<file path="src/rtl/conv_bcd_seq.sv">
// Sequential 8-bit binary to BCD converter (shift-and-add-3), one bit per cycle.
// Optional: define CONV_BCD_SEQ_AUTO_EN to start conversions whenever entrada changes.
module conv_bcd_seq (
    input  logic       reloj,
    input  logic       reset,
    input  logic [7:0] entrada,
    input  logic       inicio,
    output logic       ocupado,
    output logic       valido,
    output logic [3:0] units,
    output logic [3:0] tens,
    output logic [1:0] hunds
);

    typedef enum logic [1:0] {IDLE, CONV, FIN} state_t;

    state_t     state_q, state_d;
    logic [7:0] sr_q, sr_d;
    logic [2:0] cnt_q, cnt_d;
    logic [3:0] u_q, u_d, t_q, t_d;
    logic [1:0] h_q, h_d;
    logic [3:0] units_q, units_d, tens_q, tens_d;
    logic [1:0] hunds_q, hunds_d;
    logic       valido_q, valido_d;
    logic [3:0] u_adj, t_adj;
    logic       start;

`ifdef CONV_BCD_SEQ_AUTO_EN
    logic [7:0] last_q, last_d;
    assign start = (entrada != last_q);

    always_ff @(posedge reloj or posedge reset) begin
        if (reset) last_q <= 8'd0;
        else       last_q <= last_d;
    end
`else
    assign start = inicio;
`endif

    // Hundreds never reaches 5 for an 8-bit input, so only units/tens need the add-3.
    assign u_adj = (u_q >= 4'd5) ? u_q + 4'd3 : u_q;
    assign t_adj = (t_q >= 4'd5) ? t_q + 4'd3 : t_q;

    always_comb begin
        state_d  = state_q;
        sr_d     = sr_q;
        cnt_d    = cnt_q;
        u_d      = u_q;
        t_d      = t_q;
        h_d      = h_q;
        units_d  = units_q;
        tens_d   = tens_q;
        hunds_d  = hunds_q;
        valido_d = 1'b0;
`ifdef CONV_BCD_SEQ_AUTO_EN
        last_d   = last_q;
`endif
        case (state_q)
            IDLE: begin
                if (start) begin
                    sr_d    = entrada;
                    cnt_d   = 3'd0;
                    u_d     = 4'd0;
                    t_d     = 4'd0;
                    h_d     = 2'd0;
                    state_d = CONV;
`ifdef CONV_BCD_SEQ_AUTO_EN
                    last_d  = entrada;
`endif
                end
            end
            CONV: begin
                h_d  = {h_q[0], t_adj[3]};
                t_d  = {t_adj[2:0], u_adj[3]};
                u_d  = {u_adj[2:0], sr_q[7]};
                sr_d = {sr_q[6:0], 1'b0};
                // Counter holds at 7 on the last shift; leaving CONV stops further shifts.
                if (cnt_q == 3'd7) state_d = FIN;
                else               cnt_d   = cnt_q + 3'd1;
            end
            FIN: begin
                units_d  = u_q;
                tens_d   = t_q;
                hunds_d  = h_q;
                valido_d = 1'b1;
                state_d  = IDLE;
            end
            default: state_d = IDLE;
        endcase
    end

    always_ff @(posedge reloj or posedge reset) begin
        if (reset) begin
            state_q  <= IDLE;
            sr_q     <= 8'd0;
            cnt_q    <= 3'd0;
            u_q      <= 4'd0;
            t_q      <= 4'd0;
            h_q      <= 2'd0;
            units_q  <= 4'd0;
            tens_q   <= 4'd0;
            hunds_q  <= 2'd0;
            valido_q <= 1'b0;
        end else begin
            state_q  <= state_d;
            sr_q     <= sr_d;
            cnt_q    <= cnt_d;
            u_q      <= u_d;
            t_q      <= t_d;
            h_q      <= h_d;
            units_q  <= units_d;
            tens_q   <= tens_d;
            hunds_q  <= hunds_d;
            valido_q <= valido_d;
        end
    end

    assign ocupado = (state_q != IDLE);
    assign valido  = valido_q;
    assign units   = units_q;
    assign tens    = tens_q;
    assign hunds   = hunds_q;

`ifdef CONV_BCD_SEQ_AUTO_EN
    logic unused_inicio;
    assign unused_inicio = inicio;
`endif

endmodule
</file>
<file path="config.mk">
export PLATFORM = ihp-sg13g2
export DESIGN_NAME = conv_bcd_seq
export DESIGN_NICKNAME = d
export VERILOG_FILES = /design/src/rtl/conv_bcd_seq.sv
export SDC_FILE = /design/constraint.sdc
export NUM_CORES = 1
export LEC_CHECK = 0
export ABC_AREA = 0
export BUFFER_PORTS_ARGS = -buffer_cell sg13g2_buf_2
export CORE_MARGIN = 20
export CORE_UTILIZATION = 40
export DETAILED_ROUTE_END_ITERATION = 10
export GPL_TIMING_DRIVEN = 0
export PLACE_DENSITY = 0.7
export SYNTH_ARGS = -nofsm -noshare
export SYNTH_HDL_FRONTEND = slang
export SYNTH_SLANG_ARGS = --single-unit
</file>
<file path="constraint.sdc">
create_clock -name reloj -period 1 [get_ports reloj]
set_input_delay 0.05 -clock reloj [delete_from_list [all_inputs] [get_ports reloj]]
set_output_delay 0.05 -clock reloj [all_outputs]
set_load 0.01 [all_outputs]
</file>
<file path="ihp-sg13g2_excerpts/config.mk">
# Excerpt of ihp-sg13g2/config.mk
# A value set with ?= is a default, which the design's own settings replace.
export DONT_USE_CELLS += \
sg13g2_lgcp_1 \
sg13g2_sighold \
sg13g2_slgcp_1 \
sg13g2_dfrbp_2
export IO_PLACER_V ?= Metal2
export IO_PLACER_H ?= Metal3
export CORE_MARGIN ?= 17.5
export PLACE_DENSITY ?= 0.65
export MIN_ROUTING_LAYER    ?= Metal2
export MAX_ROUTING_LAYER    ?= Metal5
</file>
<file path="ihp-sg13g2_excerpts/tech.lef">
# Excerpt of ihp-sg13g2/lef/sg13g2_tech.lef
LAYER Metal2
  TYPE ROUTING ;
  DIRECTION VERTICAL ;
  PITCH 0.48 ;
  WIDTH 0.20 ;
END Metal2
LAYER Metal3
  TYPE ROUTING ;
  DIRECTION HORIZONTAL ;
  PITCH 0.42 ;
  WIDTH 0.20 ;
END Metal3
LAYER Metal4
  TYPE ROUTING ;
  DIRECTION VERTICAL ;
  PITCH 0.48 ;
  WIDTH 0.20 ;
END Metal4
LAYER Metal5
  TYPE ROUTING ;
  DIRECTION HORIZONTAL ;
  PITCH 0.42 ;
  WIDTH 0.20 ;
END Metal5
# Excerpt of ihp-sg13g2/lef/sg13g2_stdcell.lef
SITE CoreSite
  CLASS CORE ;
  SIZE 0.48 BY 3.78 ;
END CoreSite
</file>
<file path="ihp-sg13g2_excerpts/setRC.tcl">
# Excerpt of ihp-sg13g2/setRC.tcl
# Resistance in kohm and capacitance in pF, per um of wire. Final timing uses extracted values instead.
set_layer_rc -layer Metal2 -resistance 2.53519E-03 -capacitance 1.69121E-04
set_layer_rc -layer Metal3 -resistance 1.54329E-03 -capacitance 1.82832E-04
set_layer_rc -layer Metal4 -resistance 6.31424E-04 -capacitance 1.66454E-04
set_layer_rc -layer Metal5 -resistance 6.84051E-04 -capacitance 8.57431E-05
set_wire_rc -signal -resistance 2.07259E-03 -capacitance 1.73072E-04
set_wire_rc -clock -resistance 2.48603E-03 -capacitance 1.44812E-04
</file>
<file path="ihp-sg13g2_excerpts/cells.lib">
/* Excerpt of the cell library that the flow read, with its values unchanged. It holds, for a
   selection of cell families, the type with the most total area after synthesis of run 1. Some
   cells of the worst setup path after layout of run 1 are included. Some of that path's arcs have
   their delay table, with only the index points near the path's slews and loads. Where several
   tables fit an arc's edges, the slowest sets its delay; tables that set no delay on this path are
   left out. Everything else is left out. */
/* ihp-sg13g2/lib/sg13g2_stdcell_typ_1p20V_25C.lib */
library (sg13g2_stdcell_typ_1p20V_25C) {
  delay_model : table_lookup;
  capacitive_load_unit (1,pf);
  leakage_power_unit : "1pW";
  time_unit : "1ns";
  voltage_unit : "1V";
  nom_temperature : 25;
  nom_voltage : 1.2;
  operating_conditions (sg13g2_stdcell_typ_1p20V_25C) {
    process : 1;
    temperature : 25;
    voltage : 1.2;
  }
  lu_table_template (TIMING_DELAY_7x7ds1) {
    variable_1 : input_net_transition;
    variable_2 : total_output_net_capacitance;
  }
  cell (sg13g2_buf_4) {
    area : 14.5152;
    pin (X) {
      direction : "output";
      function : "A";
      timing () {
        related_pin : "A";
        timing_sense : positive_unate;
        timing_type : combinational;
        cell_rise (TIMING_DELAY_7x7ds1) {
          index_1 ("0.0186, 0.0966");
          index_2 ("0.001, 0.0936");
          values ( \
            "0.0708627, 0.146472", \
            "0.112562, 0.189354" \
          );
        }
      }
    }
    pin (A) {
      direction : "input";
      capacitance : 0.00370215;
    }
  }
  cell (sg13g2_dfrbpq_1) {
    area : 48.9888;
    cell_leakage_power : 510.516;
    pin (Q) {
      direction : "output";
      function : "IQ";
    }
    pin (CLK) {
      direction : "input";
      capacitance : 0.00276968;
    }
    pin (D) {
      direction : "input";
      capacitance : 0.00141962;
    }
    pin (RESET_B) {
      direction : "input";
      capacitance : 0.00508666;
    }
    ff (IQ,IQN) {
      clear : "RESET_B'";
      clocked_on : "CLK";
      next_state : "D";
    }
  }
  cell (sg13g2_dfrbpq_2) {
    area : 50.8032;
    pin (Q) {
      direction : "output";
      function : "IQ";
      timing () {
        related_pin : "CLK";
        timing_sense : non_unate;
        timing_type : rising_edge;
        cell_fall (TIMING_DELAY_7x7ds1) {
          index_1 ("0.0186, 0.0966, 0.174");
          index_2 ("0.001, 0.0468");
          values ( \
            "0.166796, 0.229169", \
            "0.204373, 0.266674", \
            "0.229688, 0.291984" \
          );
        }
      }
    }
    pin (CLK) {
      direction : "input";
      capacitance : 0.00277906;
    }
    pin (D) {
      direction : "input";
      capacitance : 0.00142328;
    }
    pin (RESET_B) {
      direction : "input";
      capacitance : 0.00513072;
    }
    ff (IQ,IQN) {
      clear : "RESET_B'";
      clocked_on : "CLK";
      next_state : "D";
    }
  }
  cell (sg13g2_mux2_1) {
    area : 18.144;
    cell_leakage_power : 246.339;
    pin (X) {
      direction : "output";
      function : "(!S*A0)+(S*A1)";
      timing () {
        related_pin : "S";
        timing_sense : negative_unate;
        timing_type : combinational;
        when : "(A0 * !A1)";
        cell_fall (TIMING_DELAY_7x7ds1) {
          index_1 ("0.0186, 0.0966, 0.174");
          index_2 ("0.001, 0.0234");
          values ( \
            "0.138607, 0.204684", \
            "0.171992, 0.237997", \
            "0.193266, 0.259153" \
          );
        }
      }
    }
    pin (A0) {
      direction : "input";
      capacitance : 0.00278055;
    }
    pin (A1) {
      direction : "input";
      capacitance : 0.00288461;
    }
    pin (S) {
      direction : "input";
      capacitance : 0.00505031;
    }
  }
  cell (sg13g2_o21ai_1) {
    area : 9.072;
    cell_leakage_power : 126.64;
    pin (Y) {
      direction : "output";
      function : "!((A1+A2)*B1)";
      timing () {
        related_pin : "A1";
        timing_sense : negative_unate;
        timing_type : combinational;
        cell_rise (TIMING_DELAY_7x7ds1) {
          index_1 ("0.0186, 0.0966");
          index_2 ("0.001, 0.0234");
          values ( \
            "0.0668415, 0.223627", \
            "0.0953483, 0.256032" \
          );
        }
      }
    }
    pin (A1) {
      direction : "input";
      capacitance : 0.00337155;
    }
    pin (A2) {
      direction : "input";
      capacitance : 0.0033406;
    }
    pin (B1) {
      direction : "input";
      capacitance : 0.00320963;
    }
  }
}
</file>
Cells and area after synthesis of run 1, for the excerpt's cell types
instances and area
  cell type         number  area of all instances (um^2)
  dfrbpq_1          34      1665.6
  mux2_1            16      290.3
  o21ai_1           17      154.2
  buf_4             2       29.0
  other types (18)  73      725.4
  total             142     2864.6

Worst setup path after layout of run 1, arc by arc
Extracted parasitics: loads include the wires, and delays are computed at the effective capacitance, not at the whole load.

launch
  path type = register -> register
  launch clock arrival = 0.2273 ns

arcs
  cell type  arc     edges       input wire delay (ns)  input slew (ns)  fanout  load (pF)  arc delay (ns)
  dfrbpq_2   CLK->Q  rise->fall  0.0000                 0.0424           3       0.0195     0.2034
  buf_8      A->X    fall->fall  0.0003                 0.0426           8       0.0378     0.0874
  o21ai_1    A1->Y   fall->rise  0.0002                 0.0294           1       0.0052     0.1003
  buf_4      A->X    rise->rise  0.0000                 0.0872           4       0.0292     0.1307
  buf_8      A->X    rise->rise  0.0004                 0.0465           3       0.0310     0.0810
  buf_16     A->X    rise->rise  0.0006                 0.0292           8       0.0522     0.0710
  mux2_1     S->X    rise->fall  0.0008                 0.0266           1       0.0033     0.1489

at the end point
  arrival time = 1.0523 ns
  required time = 1.1110 ns
  setup slack = 0.0587 ns

==> results.sh, run 1 <==
export IMPL_ys_ff_latch=34
export IMPL_endpoint_kind="flip-flop"
export IMPL_gp_routability_congestion=0.4991
export IMPL_clock_path_buffers=2
export IMPL_total_power_w=0.005320
export IMPL_vias=1177
export IMPL_antenna_left=0
export IMPL_grt_pass1_vias=1195
export IMPL_synth_fp_nets=153
export IMPL_cts_buffers=9
export IMPL_synth_compound_area_share_pct=11.96
export IMPL_ys_flop_type="dfrbpq_1"
export IMPL_min_to="sr_q[0]"
export IMPL_slew_headroom_pct=91.13
export IMPL_post_drt_wl_per_cell_um=24.84
export IMPL_worst_pin_slew_ns=0.2223
export IMPL_yosysSeqAreaShare_pct=58.14
export IMPL_syn_cell_area_um2=2865
export IMPL_setup_viol=0
export IMPL_core_area_um2=6668
export IMPL_period_needed_ns=0.9413
export IMPL_num_antenna_cells=0
export IMPL_metal4_usage_pct=0.1806
export IMPL_drv_slew=0
export IMPL_start_util_pct=42.97
export IMPL_crit_fanout=8
export IMPL_io_pins=23
export IMPL_die_y_um=124.6
export IMPL_grt_busiest_layer="Metal2"
export IMPL_dr_pass1_iters=4
export IMPL_syn_to_final_growth_pct=19.63
export IMPL_crit_path_start_kind="flip-flop"
export IMPL_path_cells="buf_8, o21ai_1, buf_4, buf_8, buf_16, mux2_1"
export IMPL_r2r_cells=6
export IMPL_holdPathStages=3
export IMPL_grt_use_metal2_pct=10.99
export IMPL_maxCapViolCount=0
export IMPL_synth_simple_area_share_pct=10.58
export IMPL_utilization_pct=51.40
export IMPL_fin_nets=202
export IMPL_r2r_end="sr_q[2]"
export IMPL_yosysTopAreaCell="dfrbpq_1"
export IMPL_crit_path_frequent_cell="buf_8"
export IMPL_rows=21
export IMPL_dr_first_iter_drc_count=70
export IMPL_die_x_um=124.6
export IMPL_r2r_setup_slack_ns=0.06
export IMPL_gr_usage_metal3_pct=7.239
export IMPL_drc=0
export IMPL_critPathRequiredTime_ns=1.11
export IMPL_max_freq_mhz=1062
export IMPL_pwr_density_cell_nw_per_um2=1552
export IMPL_synthTopCellsByArea="dfrbpq_1, mux2_1, o21ai_1"
export IMPL_drt_total_wl_um=4844
export IMPL_grt_pass1_wl_um=7545
export IMPL_hp_start="inicio"
export IMPL_p_leak_nw=224.4
export IMPL_htree_levels=3
export IMPL_finalHoldViolCount=0
export IMPL_cp_slowest_cell="dfrbpq_2"
export IMPL_synth_common_cells="dfrbpq_1, o21ai_1, mux2_1, inv_1, nand2_1"
export IMPL_critPathBufInv=4
export IMPL_syn_inst=142
export IMPL_drive_gt1_share_pct=27.69
export IMPL_synth_top_area_share_pct=58.14
export IMPL_status="finished clean"
export IMPL_numPortBuffers=22
export IMPL_cts_root_buffer="buf_4"
export IMPL_synth_xor_area_share_pct=1.013
export IMPL_rsz0062_at_grt="false"
export IMPL_die_area_um2=15530
export IMPL_worst_hold_slack_ns=0.02612
export IMPL_tritoncts="done"
export IMPL_min_period_over_period_pct=94.13
export IMPL_grt_use_total_pct=4.482
export IMPL_synth_most_common_cell="dfrbpq_1"
export IMPL_grt_max_degree=9
export IMPL_critPathTopFamily="buffers and inverters"
export IMPL_yosysWarnings=1
export IMPL_fanout_violations=0
export IMPL_critPathArrivalTime_ns=1.05
export IMPL_regToRegStartpoint="state_q[0]"
export IMPL_dp_hpwl_um=3530
export IMPL_fin_skew_ns=0.005301
export IMPL_critical_path_max_stage_delay_ns=0.20
export IMPL_nFillCells=373
export IMPL_nWellTaps=0
export IMPL_synth_area_mux_share_pct=10.13
export IMPL_antenna_found_initial=0
export IMPL_design_area_um2=3427
export IMPL_ir_worst_vdd_mv=10.26
export IMPL_clock_sinks=34
export IMPL_grt_ovfl_total=0
export IMPL_min_path_type="input port to flip-flop"
export IMPL_critPathKind="flip-flop to flip-flop"
export IMPL_fin_setup_tns_ns=0
export IMPL_dpl_instance_area_um2=3144
export IMPL_ys_types=22
export IMPL_insertion_delay_ns=0.23
export IMPL_syn_area_per_cell_um2=20.18
export IMPL_viasPerCell=6.036
export IMPL_path_clk_slew_ns=0.04
export IMPL_synth_comb_area_leader="compound AO/OA/AOI/OAI gates"
==> layer usage <==
layer	wire (µm)	part of all wire (%)	vias to the layer above
Metal5	0	0	-
Metal4	196	4.0	0
Metal3	2228	46	39
Metal2	2418	50	520
Metal1	-	-	618
==> worst max path at each step <==
stage,startpoint,endpoint,slack [ns],cells past startpoint
2_1_floorplan,reset,cnt_q[0],0.15,1
3_3_place_gp,reset,sr_q[2],-0.11,2
3_5_place_dp,state_q[0],sr_q[7],-0.34,8
4_1_cts,state_q[0],units[0],0.0001,6
5_1_grt,state_q[0],sr_q[6],0.005,7
6_report,state_q[0],sr_q[2],0.06,6
==> placed cells by master (no fill, tap or decap) <==
| master | Yosys | final |
|---|---|---|
| nor3_1 | 3 | 3 |
| a21oi_1 | 10 | 10 |
| xnor2_1 | 2 | 2 |
| nand2_1 | 11 | 8 |
| buf_4 | 2 | 11 |
| dlygate4sd3_1 | 0 | 1 |
| and3_1 | 1 | 1 |
| or2_1 | 1 | 1 |
| buf_1 | 0 | 9 |
| buf_16 | 1 | 1 |
| nor2_2 | 0 | 1 |
| a22oi_1 | 9 | 9 |
| nor2_1 | 6 | 5 |
| nand3_1 | 4 | 4 |
| inv_1 | 12 | 17 |
| nand2b_1 | 1 | 1 |
| and2_1 | 4 | 4 |
| buf_8 | 4 | 7 |
| dfrbpq_1 | 34 | 32 |
| buf_2 | 0 | 25 |
| inv_2 | 0 | 1 |
| o21ai_1 | 17 | 17 |
| nand4_1 | 1 | 1 |
| nor2b_2 | 1 | 1 |
| mux2_1 | 16 | 16 |
| nand2_2 | 0 | 3 |
| or2_2 | 1 | 1 |
| dfrbpq_2 | 0 | 2 |
| nand2b_2 | 1 | 1 |
==> worst reg2reg max path: stages, from the launching register on <==
cell	delay, ns
dfrbpq_2	0.20
buf_8	0.09
o21ai_1	0.10
buf_4	0.13
buf_8	0.08
buf_16	0.07
mux2_1	0.15
==> final cells by class <==
type	count	area (µm²)	share of cell area, %
repair buffers	39	424.6	12.39
plain buffers	6	123.4	3.600
clock inverters	6	32.66	0.9529
inverters	12	67.13	1.959
multi-input cells	89	979.8	28.59
clock buffers	9	130.6	3.812
flip-flops and latches	34	1669	48.70
==> cell families after synthesis <==
| logic type | count (synthesis) |
|---|---|
| multiplexers | 16 |
| XOR/XNOR | 2 |
| AND/OR/NAND/NOR | 35 |
| AO/OA/AOI/OAI | 36 |
| buffers and inverters | 19 |
| flip-flops | 34 |
==> through the flow <==
step                      std cells  setup slack [ns]
after CTS                       196         0.0001483
after global placement          164           -0.1053
after global routing            195          0.004934
after floorplan                 142            0.1525
after detailed placement        175           -0.3367
final                           195           0.05867
==> timing repair <==
item                       4_1_cts  5_1_grt
hold endpoints to repair         1        0
hold buffers                     1        0
pin swaps                        2        1
gates resized for setup         17        6
setup buffers                    5        0
setup endpoints to repair       27       21
==> state kept, by name (all words and copies together) (netlist names) <==
register / count
u_q: 4
units: 4
t_q: 4
sr_q: 8
cnt_q: 3
tens: 4
valido: 1
hunds: 2
state_q: 2
h_q: 2
==> where the power goes <==
| part | internal [W] | total (W) | switching (W) |
|---|---|---|---|
| Sequential | 0.00262 | 0.00289 | 0.000278 |
| Combinational | 0.000988 | 0.00175 | 0.000757 |
| Clock | 0.000347 | 0.000681 | 0.000334 |
| Total | 0.00395 | 0.00532 | 0.00137 |
Power figures use the tool's default switching activity.
==> inputs of run 2 (changes only) <==
- CELL_PAD_IN_SITES_DETAIL_PLACEMENT: default -> 1
- CELL_PAD_IN_SITES_GLOBAL_PLACEMENT: default -> 1
- PLACE_DENSITY: 0.7 -> 0.81
==> results.sh, run 2 (synthesis results as in run 1) <==
export IMPL_status="finished clean"
export IMPL_fin_skew_ns=0.006205
export IMPL_grt_pass1_vias=1300
export IMPL_pwr_density_cell_nw_per_um2=1569
export IMPL_clock_sinks=34
export IMPL_cts_root_buffer="buf_4"
export IMPL_setup_viol=0
export IMPL_gp_routability_congestion=0.4996
export IMPL_fin_nets=203
export IMPL_clock_path_buffers=2
export IMPL_p_clk_share_pct=12.8
export IMPL_path_clk_slew_ns=0.04
export IMPL_grt_pass1_wl_um=8798
export IMPL_cp_slowest_cell="dfrbpq_2"
export IMPL_antenna_left=0
export IMPL_worst_pin_slew_ns=0.2435
export IMPL_path_cells="buf_8, o21ai_1, buf_4, buf_8, buf_8, mux2_1"
export IMPL_critPathRequiredTime_ns=1.11
export IMPL_drt_total_wl_um=5532
export IMPL_grt_use_total_pct=5.243
export IMPL_viasPerCell=6.255
export IMPL_tritoncts="done"
export IMPL_worstSetupStartpoint="state_q[0]"
export IMPL_core_area_um2=6668
export IMPL_p_leak_nw=207.8
export IMPL_drc=0
export IMPL_min_path_type="input port to flip-flop"
export IMPL_fanout_violations=0
export IMPL_critPathTopFamily="buffers and inverters"
export IMPL_grt_max_degree=9
export IMPL_nFillCells=424
export IMPL_ir_worst_vdd_mv=11.62
export IMPL_r2r_setup_slack_ns=0.07
export IMPL_crit_fanout=8
export IMPL_io_pins=23
export IMPL_max_freq_mhz=1075
export IMPL_finalHoldViolCount=0
export IMPL_die_area_um2=15530
export IMPL_start_util_pct=42.97
export IMPL_dr_first_iter_drc_count=66
export IMPL_swShare_pct=26.42
export IMPL_stdcell_count=196
export IMPL_slew_headroom_pct=90.29
export IMPL_placed_cells=175
export IMPL_critPathArrivalTime_ns=1.04
export IMPL_dp_hpwl_um=3942
export IMPL_largest_reg_flops=8
export IMPL_seq_power_share_pct=53.7
export IMPL_top_register="sr_q"
export IMPL_nWellTaps=0
export IMPL_min_period_over_period_pct=93.01
export IMPL_die_y_um=124.6
export IMPL_drive_gt1_share_pct=27.04
export IMPL_cts_buffers=9
export IMPL_die_x_um=124.6
export IMPL_dr_pass1_iters=4
export IMPL_combPwrFrac_pct=33.5
export IMPL_critical_path_max_stage_delay_ns=0.20
export IMPL_numPortBuffers=22
export IMPL_mostFrequentLayoutCell="dfrbpq_1"
export IMPL_regToRegStartpoint="state_q[0]"
export IMPL_post_drt_wl_per_cell_um=28.22
export IMPL_p_int_w=0.003981
export IMPL_insertion_delay_ns=0.23
export IMPL_maxCapViolCount=0
export IMPL_period_needed_ns=0.9301
export IMPL_grt_ovfl_total=0
export IMPL_syn_to_final_growth_pct=20.33
export IMPL_antenna_found_initial=0
export IMPL_hp_start="inicio"
export IMPL_htree_levels=3
export IMPL_crit_path_start_kind="flip-flop"
export IMPL_critPathBufInv=4
export IMPL_total_power_w=0.005410
export IMPL_num_antenna_cells=0
export IMPL_vias=1226
export IMPL_crit_path_frequent_cell="buf_8"
export IMPL_drv_slew=0
export IMPL_mostFrequentLayoutCells="dfrbpq_1, buf_2, o21ai_1, inv_1, mux2_1"
export IMPL_p_sw_w=0.001429
export IMPL_endpoint_kind="flip-flop"
export IMPL_critPathKind="flip-flop to flip-flop"
export IMPL_rows=21
## run 2: cell types whose count changed in the layout (fill, tap and decap cells not counted)
| cell | delta |
|---|---|
| buf_1 | +1 |
| nor3_1 | -1 |
| nor3_2 | +1 |
| a21oi_2 | +1 |
| buf_2 | -2 |
| a21oi_1 | -1 |
| buf_4 | +2 |
| nand2_2 | -3 |
| nand2_1 | +3 |
## run 2: final timing paths
check	endpoint	cells after the start
max	sr_q[2]	6
min	sr_q[0]	3
max reg2reg	sr_q[2]	6
min reg2reg	sr_q[4]	2
max in group asynchronous	units[0]	4
min in group asynchronous	tens[3]	3
## run 2: area by class of cell
class / instances / area, µm² / area share (%)
plain buffers: 6 / 123.4 / 3.579
multi-input cells: 89 / 981.6 / 28.47
clock buffers: 9 / 130.6 / 3.789
clock inverters: 6 / 32.66 / 0.9474
repair buffers: 40 / 442.7 / 12.84
flip-flops and latches: 34 / 1669 / 48.42
inverters: 12 / 67.13 / 1.947
## run 2: through the flow
stage	util (%)	area, µm²	hold slack, ns	TNS (ns)	worst slack (ns)
floorplan	-	2865	0.1551	0	0.1525
global placement	45.96	3065	0.2251	-3.334	-0.1033
detailed placement	47.16	3144	0.2362	-6.481	-0.3586
CTS	51.84	3456	0.01891	0	0.003288
global route	51.70	3447	0.01884	-0.0001110	-0.0001110
finish	51.70	3447	0.02502	0	0.06993
## run 2: power by group through the flow
stage / registers, W / clock network (W) / logic [W]
3_3_place_gp: 0.00288 / 0 / 0.00146
4_1_cts: 0.00290 / 0.000722 / 0.00182
5_1_grt: 0.00296 / 0.000781 / 0.00200
6_report: 0.00291 / 0.000690 / 0.00181
2_1_floorplan: 0.00286 / 0 / 0.00112
3_5_place_dp: 0.00292 / 0 / 0.00159
## run 2: layer usage
layer   GRT usage (%)  up-vias  wire length (µm)
Metal3          7.694       32              2423
Metal2          14.09      568              3015
Metal4              0        4                84
Metal5              0        -                 9
Metal1              -      622                 -
## run 2: worst min-delay path, stage by stage
cell     delay [ns]
buf_2          0.07
nand2_1        0.04
o21ai_1        0.05
## run 2: what timing repair did
action                                  in CTS  in global routing
pin swaps                                    1                  1
endpoints found under the hold margin        1                  0
endpoints found under the setup margin      30                 20
setup buffers                                6                  0
gates resized for setup                     19                  5
hold buffers                                 1                  0
